--- src/rtl/conv_regs_sched_if.sv ---
// Handshake and bank-port bundle for the conversion register access scheduler.
// The slave view is the scheduler; the master view is requesters plus the bank.
interface conv_regs_sched_if;
   logic        FRAME_ACTIVE;
   logic        REQ0_VALID;
   logic [1:0]  REQ0_ADD;
   logic [15:0] REQ0_DAT;
   logic        REQ0_READY;
   logic        REQ1_VALID;
   logic [1:0]  REQ1_ADD;
   logic [15:0] REQ1_DAT;
   logic        REQ1_READY;
   logic        RD_REQ;
   logic [1:0]  RD_ADD;
   logic        RD_READY;
   logic        RD_VALID;
   logic [15:0] RD_DATA;
   logic        WE_A;
   logic [2:0]  ADD_A;
   logic [7:0]  DAT_A;
   logic        RE_B;
   logic [1:0]  ADD_B;
   logic [15:0] DAT_B;
   logic        WR_DONE;
   logic        WR_DONE_ID;
   logic        BUSY;

   modport slave (
      input  FRAME_ACTIVE,
      input  REQ0_VALID, REQ0_ADD, REQ0_DAT,
      output REQ0_READY,
      input  REQ1_VALID, REQ1_ADD, REQ1_DAT,
      output REQ1_READY,
      input  RD_REQ, RD_ADD,
      output RD_READY, RD_VALID, RD_DATA,
      output WE_A, ADD_A, DAT_A,
      output RE_B, ADD_B,
      input  DAT_B,
      output WR_DONE, WR_DONE_ID, BUSY
   );

   modport master (
      output FRAME_ACTIVE,
      output REQ0_VALID, REQ0_ADD, REQ0_DAT,
      input  REQ0_READY,
      output REQ1_VALID, REQ1_ADD, REQ1_DAT,
      input  REQ1_READY,
      output RD_REQ, RD_ADD,
      input  RD_READY, RD_VALID, RD_DATA,
      input  WE_A, ADD_A, DAT_A,
      input  RE_B, ADD_B,
      output DAT_B,
      input  WR_DONE, WR_DONE_ID, BUSY
   );
endinterface

--- src/rtl/conv_regs_sched.sv ---
// Round-robin word-write / single-reader scheduler for the 4-word conversion
// register bank; each word write becomes a high-byte then low-byte bank write.
module conv_regs_sched #(
   parameter bit FRAME_HOLD    = 1'b1,
   parameter bit READ_PRIORITY = 1'b1
) (
   input logic                CLOCK,
   input logic                RESET,
   conv_regs_sched_if.slave   bus
);
   typedef enum logic [2:0] {IDLE, WR_H, WR_L, RD_ISSUE, RD_WAIT} state_t;

   state_t      state, state_nxt;
   logic        last_id;
   logic        wr_id;
   logic [1:0]  wr_add;
   logic [15:0] wr_dat;
   logic [1:0]  rd_add;

   logic        wr_elig, any_wr, rd_ok, win_id, grant_wr, grant_rd;

   always_comb begin
      state_nxt = state;
      grant_wr  = 1'b0;
      grant_rd  = 1'b0;
      win_id    = 1'b0;
      wr_elig   = (state == IDLE) && !RESET && (!FRAME_HOLD || !bus.FRAME_ACTIVE);
      any_wr    = wr_elig && (bus.REQ0_VALID || bus.REQ1_VALID);
      rd_ok     = (state == IDLE) && !RESET && bus.RD_REQ;

      // On a tie the requester that was not granted last wins.
      if (bus.REQ0_VALID && bus.REQ1_VALID) win_id = ~last_id;
      else                                  win_id = bus.REQ1_VALID;

      if (READ_PRIORITY) begin
         grant_rd = rd_ok;
         grant_wr = any_wr && !rd_ok;
      end else begin
         grant_wr = any_wr;
         grant_rd = rd_ok && !any_wr;
      end

      case (state)
         IDLE: begin
            if (grant_wr)      state_nxt = WR_H;
            else if (grant_rd) state_nxt = RD_ISSUE;
         end
         WR_H:     state_nxt = WR_L;
         WR_L:     state_nxt = IDLE;
         RD_ISSUE: state_nxt = RD_WAIT;
         RD_WAIT:  state_nxt = IDLE;
         default:  state_nxt = IDLE;
      endcase

      bus.REQ0_READY = grant_wr && !win_id;
      bus.REQ1_READY = grant_wr && win_id;
      bus.RD_READY   = grant_rd;

      bus.WE_A       = 1'b0;
      bus.ADD_A      = 3'd0;
      bus.DAT_A      = 8'd0;
      bus.WR_DONE    = 1'b0;
      bus.WR_DONE_ID = 1'b0;
      bus.RE_B       = 1'b0;
      bus.ADD_B      = 2'd0;
      bus.RD_VALID   = 1'b0;
      bus.RD_DATA    = 16'd0;
      bus.BUSY       = (state != IDLE);

      case (state)
         WR_H: begin
            bus.WE_A  = 1'b1;
            bus.ADD_A = {wr_add, 1'b0};
            bus.DAT_A = wr_dat[15:8];
         end
         WR_L: begin
            // Bank commits the word on the low byte, so completion is signalled here.
            bus.WE_A       = 1'b1;
            bus.ADD_A      = {wr_add, 1'b1};
            bus.DAT_A      = wr_dat[7:0];
            bus.WR_DONE    = 1'b1;
            bus.WR_DONE_ID = wr_id;
         end
         RD_ISSUE: begin
            bus.RE_B  = 1'b1;
            bus.ADD_B = rd_add;
         end
         RD_WAIT: begin
            bus.RD_VALID = 1'b1;
            bus.RD_DATA  = bus.DAT_B;
         end
         default: ;
      endcase
   end

   always_ff @(posedge CLOCK) begin
      if (RESET) begin
         state   <= IDLE;
         last_id <= 1'b1;
         wr_id   <= 1'b0;
         wr_add  <= 2'd0;
         wr_dat  <= 16'd0;
         rd_add  <= 2'd0;
      end else begin
         state <= state_nxt;
         if (grant_wr) begin
            last_id <= win_id;
            wr_id   <= win_id;
            wr_add  <= win_id ? bus.REQ1_ADD : bus.REQ0_ADD;
            wr_dat  <= win_id ? bus.REQ1_DAT : bus.REQ0_DAT;
         end
         if (grant_rd) rd_add <= bus.RD_ADD;
      end
   end
endmodule

--- src/flat_wrapper.sv ---
// flat-port wrapper written by rule: the top's interface ports become plain ports
module conv_regs_sched_flat 
#(
   parameter bit FRAME_HOLD    = 1'b1,
   parameter bit READ_PRIORITY = 1'b1
)
  (CLOCK, RESET, bus_FRAME_ACTIVE, bus_REQ0_VALID, bus_REQ0_ADD, bus_REQ0_DAT, bus_REQ0_READY, bus_REQ1_VALID, bus_REQ1_ADD, bus_REQ1_DAT, bus_REQ1_READY, bus_RD_REQ, bus_RD_ADD, bus_RD_READY, bus_RD_VALID, bus_RD_DATA, bus_WE_A, bus_ADD_A, bus_DAT_A, bus_RE_B, bus_ADD_B, bus_DAT_B, bus_WR_DONE, bus_WR_DONE_ID, bus_BUSY);
  conv_regs_sched_if bus_i ();
  input logic CLOCK;
  input logic RESET;
  input wire logic [$bits(bus_i.FRAME_ACTIVE)-1:0] bus_FRAME_ACTIVE;
  input wire logic [$bits(bus_i.REQ0_VALID)-1:0] bus_REQ0_VALID;
  input wire logic [$bits(bus_i.REQ0_ADD)-1:0] bus_REQ0_ADD;
  input wire logic [$bits(bus_i.REQ0_DAT)-1:0] bus_REQ0_DAT;
  output wire logic [$bits(bus_i.REQ0_READY)-1:0] bus_REQ0_READY;
  input wire logic [$bits(bus_i.REQ1_VALID)-1:0] bus_REQ1_VALID;
  input wire logic [$bits(bus_i.REQ1_ADD)-1:0] bus_REQ1_ADD;
  input wire logic [$bits(bus_i.REQ1_DAT)-1:0] bus_REQ1_DAT;
  output wire logic [$bits(bus_i.REQ1_READY)-1:0] bus_REQ1_READY;
  input wire logic [$bits(bus_i.RD_REQ)-1:0] bus_RD_REQ;
  input wire logic [$bits(bus_i.RD_ADD)-1:0] bus_RD_ADD;
  output wire logic [$bits(bus_i.RD_READY)-1:0] bus_RD_READY;
  output wire logic [$bits(bus_i.RD_VALID)-1:0] bus_RD_VALID;
  output wire logic [$bits(bus_i.RD_DATA)-1:0] bus_RD_DATA;
  output wire logic [$bits(bus_i.WE_A)-1:0] bus_WE_A;
  output wire logic [$bits(bus_i.ADD_A)-1:0] bus_ADD_A;
  output wire logic [$bits(bus_i.DAT_A)-1:0] bus_DAT_A;
  output wire logic [$bits(bus_i.RE_B)-1:0] bus_RE_B;
  output wire logic [$bits(bus_i.ADD_B)-1:0] bus_ADD_B;
  input wire logic [$bits(bus_i.DAT_B)-1:0] bus_DAT_B;
  output wire logic [$bits(bus_i.WR_DONE)-1:0] bus_WR_DONE;
  output wire logic [$bits(bus_i.WR_DONE_ID)-1:0] bus_WR_DONE_ID;
  output wire logic [$bits(bus_i.BUSY)-1:0] bus_BUSY;
  assign bus_i.FRAME_ACTIVE = bus_FRAME_ACTIVE;
  assign bus_i.REQ0_VALID = bus_REQ0_VALID;
  assign bus_i.REQ0_ADD = bus_REQ0_ADD;
  assign bus_i.REQ0_DAT = bus_REQ0_DAT;
  assign bus_REQ0_READY = bus_i.REQ0_READY;
  assign bus_i.REQ1_VALID = bus_REQ1_VALID;
  assign bus_i.REQ1_ADD = bus_REQ1_ADD;
  assign bus_i.REQ1_DAT = bus_REQ1_DAT;
  assign bus_REQ1_READY = bus_i.REQ1_READY;
  assign bus_i.RD_REQ = bus_RD_REQ;
  assign bus_i.RD_ADD = bus_RD_ADD;
  assign bus_RD_READY = bus_i.RD_READY;
  assign bus_RD_VALID = bus_i.RD_VALID;
  assign bus_RD_DATA = bus_i.RD_DATA;
  assign bus_WE_A = bus_i.WE_A;
  assign bus_ADD_A = bus_i.ADD_A;
  assign bus_DAT_A = bus_i.DAT_A;
  assign bus_RE_B = bus_i.RE_B;
  assign bus_ADD_B = bus_i.ADD_B;
  assign bus_i.DAT_B = bus_DAT_B;
  assign bus_WR_DONE = bus_i.WR_DONE;
  assign bus_WR_DONE_ID = bus_i.WR_DONE_ID;
  assign bus_BUSY = bus_i.BUSY;
  conv_regs_sched #(.FRAME_HOLD(FRAME_HOLD), .READ_PRIORITY(READ_PRIORITY)) u_core (.CLOCK(CLOCK), .RESET(RESET), .bus(bus_i));
endmodule
--- config.mk ---
export PLATFORM = ihp-sg13g2
export DESIGN_NAME = conv_regs_sched_flat
export DESIGN_NICKNAME = d
export VERILOG_FILES = /design/src/rtl/conv_regs_sched_if.sv /design/src/rtl/conv_regs_sched.sv /design/src/flat_wrapper.sv
export SDC_FILE = /design/constraint.sdc
export NUM_CORES = 1
export LEC_CHECK = 0
export ABC_AREA = 1
export BUFFER_PORTS_ARGS = -buffer_cell sg13g2_buf_2
export CORE_MARGIN = 22
export CORE_UTILIZATION = 40
export DETAILED_ROUTE_END_ITERATION = 16
export PLACE_DENSITY = 0.76
export SYNTH_ARGS = -nofsm -noshare
export SYNTH_HDL_FRONTEND = slang
export SYNTH_SLANG_ARGS = --single-unit
--- constraint.sdc ---
create_clock -name CLOCK -period 1 [get_ports CLOCK]
set_clock_uncertainty 0.05 [all_clocks]
set_input_delay 0.15 -clock CLOCK [delete_from_list [all_inputs] [get_ports CLOCK]]
set_output_delay 0.15 -clock CLOCK [all_outputs]
set_load 0.01 [all_outputs]
# Yosys cells after proc, flatten, opt, wreduce, memory -nomap -nowiden
# Index checks and enable logic that the tools add are counted.
# classes
bitwise	1
n_reduce_logical	16
n_eq_ne	5
n_mux	15
# ops
op	count
$mux W16	2
$pmux W8 S2	1
$pmux W3 S3	1
$logic_and A1 B1 Y1	8
$eq A3 B2 Y1 const B	2
$mux W1	6
$mux W3	2
$pmux W3 S2	1
$logic_not A1 Y1	4
$mux W2	2
$eq A3 B1 Y1 const B	1
$eq A3 B3 Y1 const B	1
$logic_not A3 Y1	1
$ne A3 B2 Y1 const B	1
$reduce_bool A3 Y1	1
$reduce_or A2 Y1	1
$logic_or A1 B1 Y1	1
$not A1 Y1	1
# word_totals
out_inout_bits	38
elab_cells	43
ff_bits	25

# Longest topological paths before layout
# Gate-level depths: netlist of the first run.
# depth
ltp_word	7
mapped_depth	8

# Worst setup path after synthesis of the first run
# OpenSTA, ideal clock, no wires.
# synth_timing
kind	register to output
start	register u_core.state[2]
end	output port bus_RD_DATA[10]
path_slack_ns	0.063
path_stages_with_launch	6
arrival_ns	0.737
t_required_ns	0.800
n_path_buf	1
path_cell_list	dfrbpq_1 -> inv_1 -> nor3_2 -> inv_1 -> buf_1 -> nor2b_1
# synth_via
elab_chain_cells	2
# synth_rtl
item	line_no	rtl
start: declaration	conv_regs_sched.sv:13	state_t state, state_nxt;
start signal: assignment	conv_regs_sched.sv:105	state <= state_nxt;
$eq A3 B3 Y1	conv_regs_sched.sv:70	case (state)
$mux W16	conv_regs_sched.sv:70	
end: declaration	flat_wrapper.sv:24	output wire logic [$bits(bus_i.RD_DATA)-1:0] bus_RD_DATA;
# No other way between the ends.

# Final worst setup path of the first run
# layout_timing
start	register u_core.state[2]
end	output port bus_REQ1_READY
# layout_via
elab_chain_cells	6
# layout_rtl
item	line_no	rtl
$logic_not A3 Y1 *	conv_regs_sched.sv:27, conv_regs_sched.sv:29	
$logic_and A1 B1 Y1 *	conv_regs_sched.sv:27, conv_regs_sched.sv:29	
$logic_and A1 B1 Y1 (on tied branches)	conv_regs_sched.sv:27, conv_regs_sched.sv:29	
$logic_and A1 B1 Y1 or $logic_not A1 Y1 (tied branches)	conv_regs_sched.sv:28, conv_regs_sched.sv:37	
$logic_and A1 B1 Y1 *	conv_regs_sched.sv:37	grant_wr = any_wr && !rd_ok;
$logic_and A1 B1 Y1 *	conv_regs_sched.sv:56	bus.REQ1_READY = grant_wr && win_id;
end: declaration	flat_wrapper.sv:19	output wire logic [$bits(bus_i.REQ1_READY)-1:0] bus_REQ1_READY;
# Mark *: on every way between the ends. The rest lies on a longest branch, timed or not.

==> reports/results.tsv, run 1 <==
metric	value	unit
critical_path_class	reg -> out	
drtAntennaViolNets	0	
power_switching_share	21.9	%
crit_path_max_fanout	4	
die-height	133	um
power.sequential.fraction	57.7	%
max_freq	0.850	GHz
pin_count	98	
ff2ff_path_depth	10	
route.detailed.wl_per_inst	22.1	um
hold_violations	0	
route.final.wire_length	9160	um
power.internal	1930	uW
dr.first_iter.drc_count	86	
ir_worst_vdd	7170	uV
remaining_drc_errors	0	
gp_congestion	0.593	
initial_antenna_violation_count	0	
port-buffer-count	97	
area_growth	54.9	%
netlist-cell-type-count	21	
finalSetupViolCount	57	
synth.area.top_cells	dfrbpq_1, nand2_1, nand2_2, nand3_1, nor2b_1	
power_leakage	0.213	uW
drv_slew	0	
r2r-start	u_core.state[2]	
cts_made_buffers	5	
worst_ep_arrival_time	980	ps
worst_hold_startpoint	bus_RD_ADD[1]	
timing.max_cap.violations	0	
final.setup.worst_slack	-177	ps
num-fill-cells	412	
share_of_layout_cells_above_drive_strength_1	50.4	%
clk_root_buffer_cell	buf_4	
fp.dieArea	0.0178	mm^2
outcome	finished, violations left	
endpoint_kind	primary output	
holdBufCountCts	0	
period_share	118	%
clk_path_buf_depth	2	
postSynthCellCount	247	
fraction_of_power_consumed_by_combinational_cells	25.3	%
worst_r2r_endpoint	u_core.last_id	
power.density_cell_area	499	mW/mm^2
dpl-instance-area	0.00446	mm^2
layout.cell_area.non_filler	0.00496	mm^2
antenna_cells_inserted	0	
clock_sinks	25	
globalRoute.totalOverflow	0	
yosysWarningCount	1	
slew-limit-headroom	90.6	%
core_area	0.00776	mm^2
vias_per_cell	4.77	
detailed_place_hpwl	7450	um
share_of_power_burned_in_the_clock_network	17.0	%
post-synth-top-count-cell	nand2_1	
synth_cell_count_leaders	nand2_1, nand2_2, dfrbpq_1, nand3_1, inv_1	
worst_hold_slack	72.4	ps
die_width	133	um
placement_rows	23	
via_count_of_the_first_global_routing_pass	1999	
mappedNetlistArea	0.00320	mm^2
fin_util	63.8	%
register_to_register_setup_slack	-170	ps
worstSetupStartpointType	register	
yosysSeqAreaShare	38.3	%
min_path_cells	3	
worstHoldPathType	in -> reg	
synth_top_area_cell	dfrbpq_1	
grt_start_max_net_pins	9	
h-tree-depth	2	
synth.avg_cell_area	13.0	um^2
final_nets	474	
drv_fanout	0	
power.net_switching	542	uW
violations	negative setup slack	
worstMarginPinSlew	234	ps
cts_tree	done	
finalCriticalPeriod	1180	ps
clk-insertion-delay-late	190	ps
grt_setup_unrepaired	true	
clkTransAtPathRegs	50	ps
floorplan.initialDensity	41.2	%
tapCellCount	0	
totalPowerFinal	2470	uW
synthDominantCellAreaShare	38.3	%
via_count	1981	
flip_flop_and_latch_count_after_synthesis	25	
holdPathEnd	u_core.rd_add[1]	
grt_first_pass_wirelength	13400	um
synth_flop_cell	dfrbpq_1	
gr-usage-all-layers	6.82	%
drt_pass1_iterations	4	
cp_required	800	ps
==> logic make-up (layout without fill, tap and decap cells) <==
kind of cell    after synthesis  count (layout)  synth area share [%]
simple gates                151             151                  41.4
buf+inv                      40             184                  10.0
compound gates               30              30                  10.0
flops                        25              25                  38.3
other cells                   1              25                 0.227
==> area by class of cell <==
class	instances	area [um^2]	area share, %
clock buffer	5	72.6	1.46
inverter	26	169	3.41
timing repair buffer	150	1560	31.5
sequential	25	1230	24.8
multi-input combinational	181	1730	34.8
tie	25	181	3.66
clock inverter	3	16.3	0.330
==> how the worst max path moves through the flow <==
stage	slack (ps)	to	start	cells after the start
2_1_floorplan	60	bus_RD_DATA[10]	u_core.state[2]	5
3_3_place_gp	10	u_core.wr_dat[8]	bus_REQ1_VALID	8
3_5_place_dp	-40	u_core.wr_dat[7]	bus_RD_REQ	8
4_1_cts	-160	bus_REQ0_READY	u_core.state[0]	6
5_1_grt	-250	bus_REQ0_READY	u_core.state[2]	6
6_report	-180	bus_REQ1_READY	u_core.state[2]	7
==> metrics by stage <==
step / setup TNS (ps) / std cells / setup slack (ps)
2_1_floorplan: 0 / 271 / 62.5
3_3_place_gp: 0 / 391 / 14.4
3_5_place_dp: -195 / 391 / -38.6
5_1_grt: -9100 / 415 / -253
6_report: -4990 / 415 / -177
4_1_cts: -4830 / 420 / -157
==> critical path: stages (launching register included) <==
cell and delay [ps]:
dfrbpq_2 210, nor2_2 80, nand3_1 110, nor2_2 110, buf_2 110, nand2_2 60, inv_2 40, buf_8 70
==> per-layer routing <==
metal | routed length (um) | up-vias | global-route usage (%)
Metal5 | 2 | - | 0
Metal1 | - | 1096 | -
Metal3 | 3790 | 37 | 9.99
Metal2 | 5190 | 846 | 18.4
Metal4 | 178 | 2 | 0
==> cell usage in the layout (no fill, tap or decap) <==
cell and instances:
a21oi_1 10, a21oi_2 9, and2_1 2, buf_1 24, buf_2 106, buf_4 10
buf_8 15, dfrbpq_1 23, dfrbpq_2 2, inv_1 18, inv_2 9, inv_4 2
nand2_1 59, nand2_2 34, nand3_1 24, nor2_1 3, nor2_2 5, nor2b_1 7
nor2b_2 13, nor3_2 4, o21ai_1 11, tiehi 25
==> registers in the layout, summed over array words and instances, names as in the netlist <==
name	flops
u_core.rd_add	2
u_core.state	3
u_core.wr_dat	16
u_core.wr_id	1
u_core.wr_add	2
u_core.last_id	1
==> power by group through the flow <==
stage	registers, uW	clock network, uW	logic (uW)
2_1_floorplan	1440	0	264
3_3_place_gp	1440	0	489
3_5_place_dp	1440	0	499
4_1_cts	1420	427	579
5_1_grt	1430	454	683
6_report	1430	421	627
==> timing repair <==
action,in CTS,in global routing
pin swaps,21,6
setup buffers,25,4
resized for setup,36,28
endpoints found under the setup margin,46,62
Note: power is estimated with default switching activity, not from simulation.
==> run 2, diff against run 1 <==
--- a/config.mk
+++ b/config.mk
@@ -10,7 +10,7 @@
 export CORE_MARGIN = 22
 export CORE_UTILIZATION = 40
 export DETAILED_ROUTE_END_ITERATION = 16
-export PLACE_DENSITY = 0.76
+export PLACE_DENSITY = 0.79
 export SYNTH_ARGS = -nofsm -noshare
 export SYNTH_HDL_FRONTEND = slang
 export SYNTH_SLANG_ARGS = --single-unit
==> run 2 against run 1 <==
  * The flow still finishes with violations (negative setup slack)
  * Worst hold slack better by 7.0 ps
  * Clock power about the same
  * Register-to-register slack worse by 50 ps
  * Via count is 3.5% higher
  * Critical endpoint is now bus_REQ0_READY
  * Cell count grew 2.2%
  * Sequential cell count did not move
  * Largest cell class unchanged
  * First-iteration DRC count up 8.1%
  * Combinational power is 6.5% higher
  * Sequential share of layout area is 0.063 points lower
  * Design area increased by 0.26%
  * Global-route usage is 0.33 points higher
  * Sequential power hardly changed
==> reports/results.tsv, run 2 (synthesis gave the netlist of run 1 again) <==
metric	value	unit
initial_antenna_violation_count	0	
via_count_of_the_first_global_routing_pass	2118	
multi_input_logic_area	0.00170	mm^2
cts_made_buffers	5	
critical_path.cell_chain	nor2_2 -> nand3_1 -> nor2_2 -> inv_2 -> nor2_2 -> buf_2	
cts_tree	done	
h-tree-depth	2	
clk-insertion-delay-late	190	ps
globalRoute.totalOverflow	0	
hold_violations	0	
dp_cells	389	
worstSetupStartpointType	register	
grt_start_max_net_pins	9	
period_share	126	%
final_nets	483	
critical_path_class	reg -> out	
ir_worst_vdd	7820	uV
final.setup.worst_slack	-255	ps
finish.cell_count_without_fillers	424	
worst_ep_arrival_time	1060	ps
detailed_place_hpwl	7560	um
tapCellCount	0	
metal3RoutedLength	4260	um
seq_area	0.00123	mm^2
worst_hold_slack	79.4	ps
finalSetupViolCount	57	
crit_path_max_fanout	4	
largest_register_ffs	16	
route.detailed.wl_per_inst	23.1	um
mostFrequentLayoutCells	buf_2, nand2_1, buf_1	
placement_rows	23	
via_count	2050	
gp_congestion	0.606	
die_width	133	um
biggestRegsByFlops	u_core.wr_dat: 16 flops, u_core.state: 3 flops	
power.density_cell_area	506	mW/mm^2
floorplan.initialDensity	41.2	%
finalCriticalPeriod	1260	ps
share_of_layout_cells_above_drive_strength_1	46.2	%
antenna_cells_inserted	0	
grt_setup_unrepaired	true	
timing.max_cap.violations	0	
die-height	133	um
drv_fanout	0	
remaining_drc_errors	0	
clkTransAtPathRegs	50	ps
clk_path_buf_depth	2	
largest_register	u_core.wr_dat	
worstMarginPinSlew	202	ps
cp_slowest_stage_delay	210	ps
clk_root_buffer_cell	buf_4	
critical_path.most_common_cell	nor2_2	
slew-limit-headroom	92.0	%
wl_metal2	5260	um
pin_count	98	
num-fill-cells	407	
drv_slew	0	
drtAntennaViolNets	0	
crit_slowest_cell	dfrbpq_2	
core_area	0.00776	mm^2
holdBufCountCts	0	
drt_pass1_iterations	4	
most_common_library_cell_in_the_layout_ignoring_fill_and_taps	buf_2	
power_leakage	0.212	uW
fp.dieArea	0.0178	mm^2
cp_required	800	ps
outcome	finished, violations left	
fin_util	64.0	%
dr.first_iter.drc_count	93	
route.final.wire_length	9800	um
vias_per_cell	4.83	
endpoint_kind	primary output	
area_growth	55.3	%
grt_first_pass_wirelength	14000	um
violations	negative setup slack	
gr-usage-all-layers	7.15	%
port-buffer-count	97	
dr_wl_metal4	273	um
max_freq	0.797	GHz
worstHoldPathType	in -> reg	
clock_sinks	25	
-- run 2: changes by cell type in the layout (fill, tap and decap cells not counted), sizes merged --
cell / previous run / this run
buf: 155 / 164
-- run 2: area by class of cell --
cell class / count / share of cell area (%)
multi-input cells: 181 / 34.3
repair buffers: 159 / 32.1
flip-flops and latches: 25 / 24.7
tie cells: 25 / 3.65
inverters: 26 / 3.43
clock buffers: 5 / 1.46
clock inverters: 3 / 0.329
-- run 2: what timing repair did --
item,4_1_cts,5_1_grt
resized for setup,26,27
endpoints found under the setup margin,55,62
pin swaps,9,7
setup buffers,16,13
-- run 2: path summary, 6_finish.rpt --
kind	startpoint	end	slack, ps	cells after the start
setup / recovery	u_core.state[2]	bus_REQ0_READY	-260	6
hold / removal	bus_RD_ADD[0]	u_core.rd_add[0]	80	3
setup reg to reg	u_core.state[2]	u_core.wr_dat[12]	-220	8
hold reg to reg	u_core.rd_add[1]	u_core.rd_add[1]	250	2
-- run 2: where the power goes --
| part | total, uW | internal [uW] | switching (uW) |
|---|---|---|---|
| Sequential | 1420 | 1410 | 17.1 |
| Combinational | 668 | 346 | 322 |
| Clock | 420 | 194 | 226 |
-- run 2: worst max-delay path, delay by kind of cell (launching register included) --
kind                   cells  cell delay (ps)
and+or+nand+nor            4              480
buffers and inverters      2              170
DFF                        1              210
-- run 2: stage by stage --
step / setup WS [ps] / setup TNS [ps] / cell area (um^2) / total power (uW)
2_1_floorplan: 62.5 / 0 / 3370 / 1700
3_3_place_gp: -13.0 / -19.1 / 4400 / 1920
3_5_place_dp: -39.6 / -340 / 4400 / 1930
4_1_cts: -158 / -5090 / 4720 / 2400
5_1_grt: -303 / -11510 / 4970 / 2610
6_report: -255 / -8270 / 4970 / 2510
-- run 2: metal layers --
layer,up-vias,global-route usage [%],share of wire [%]
Metal5,-,0,0
Metal4,0,0.294,2.8
Metal3,43,11.5,44
Metal2,890,17.6,54
Metal1,1117,-,-
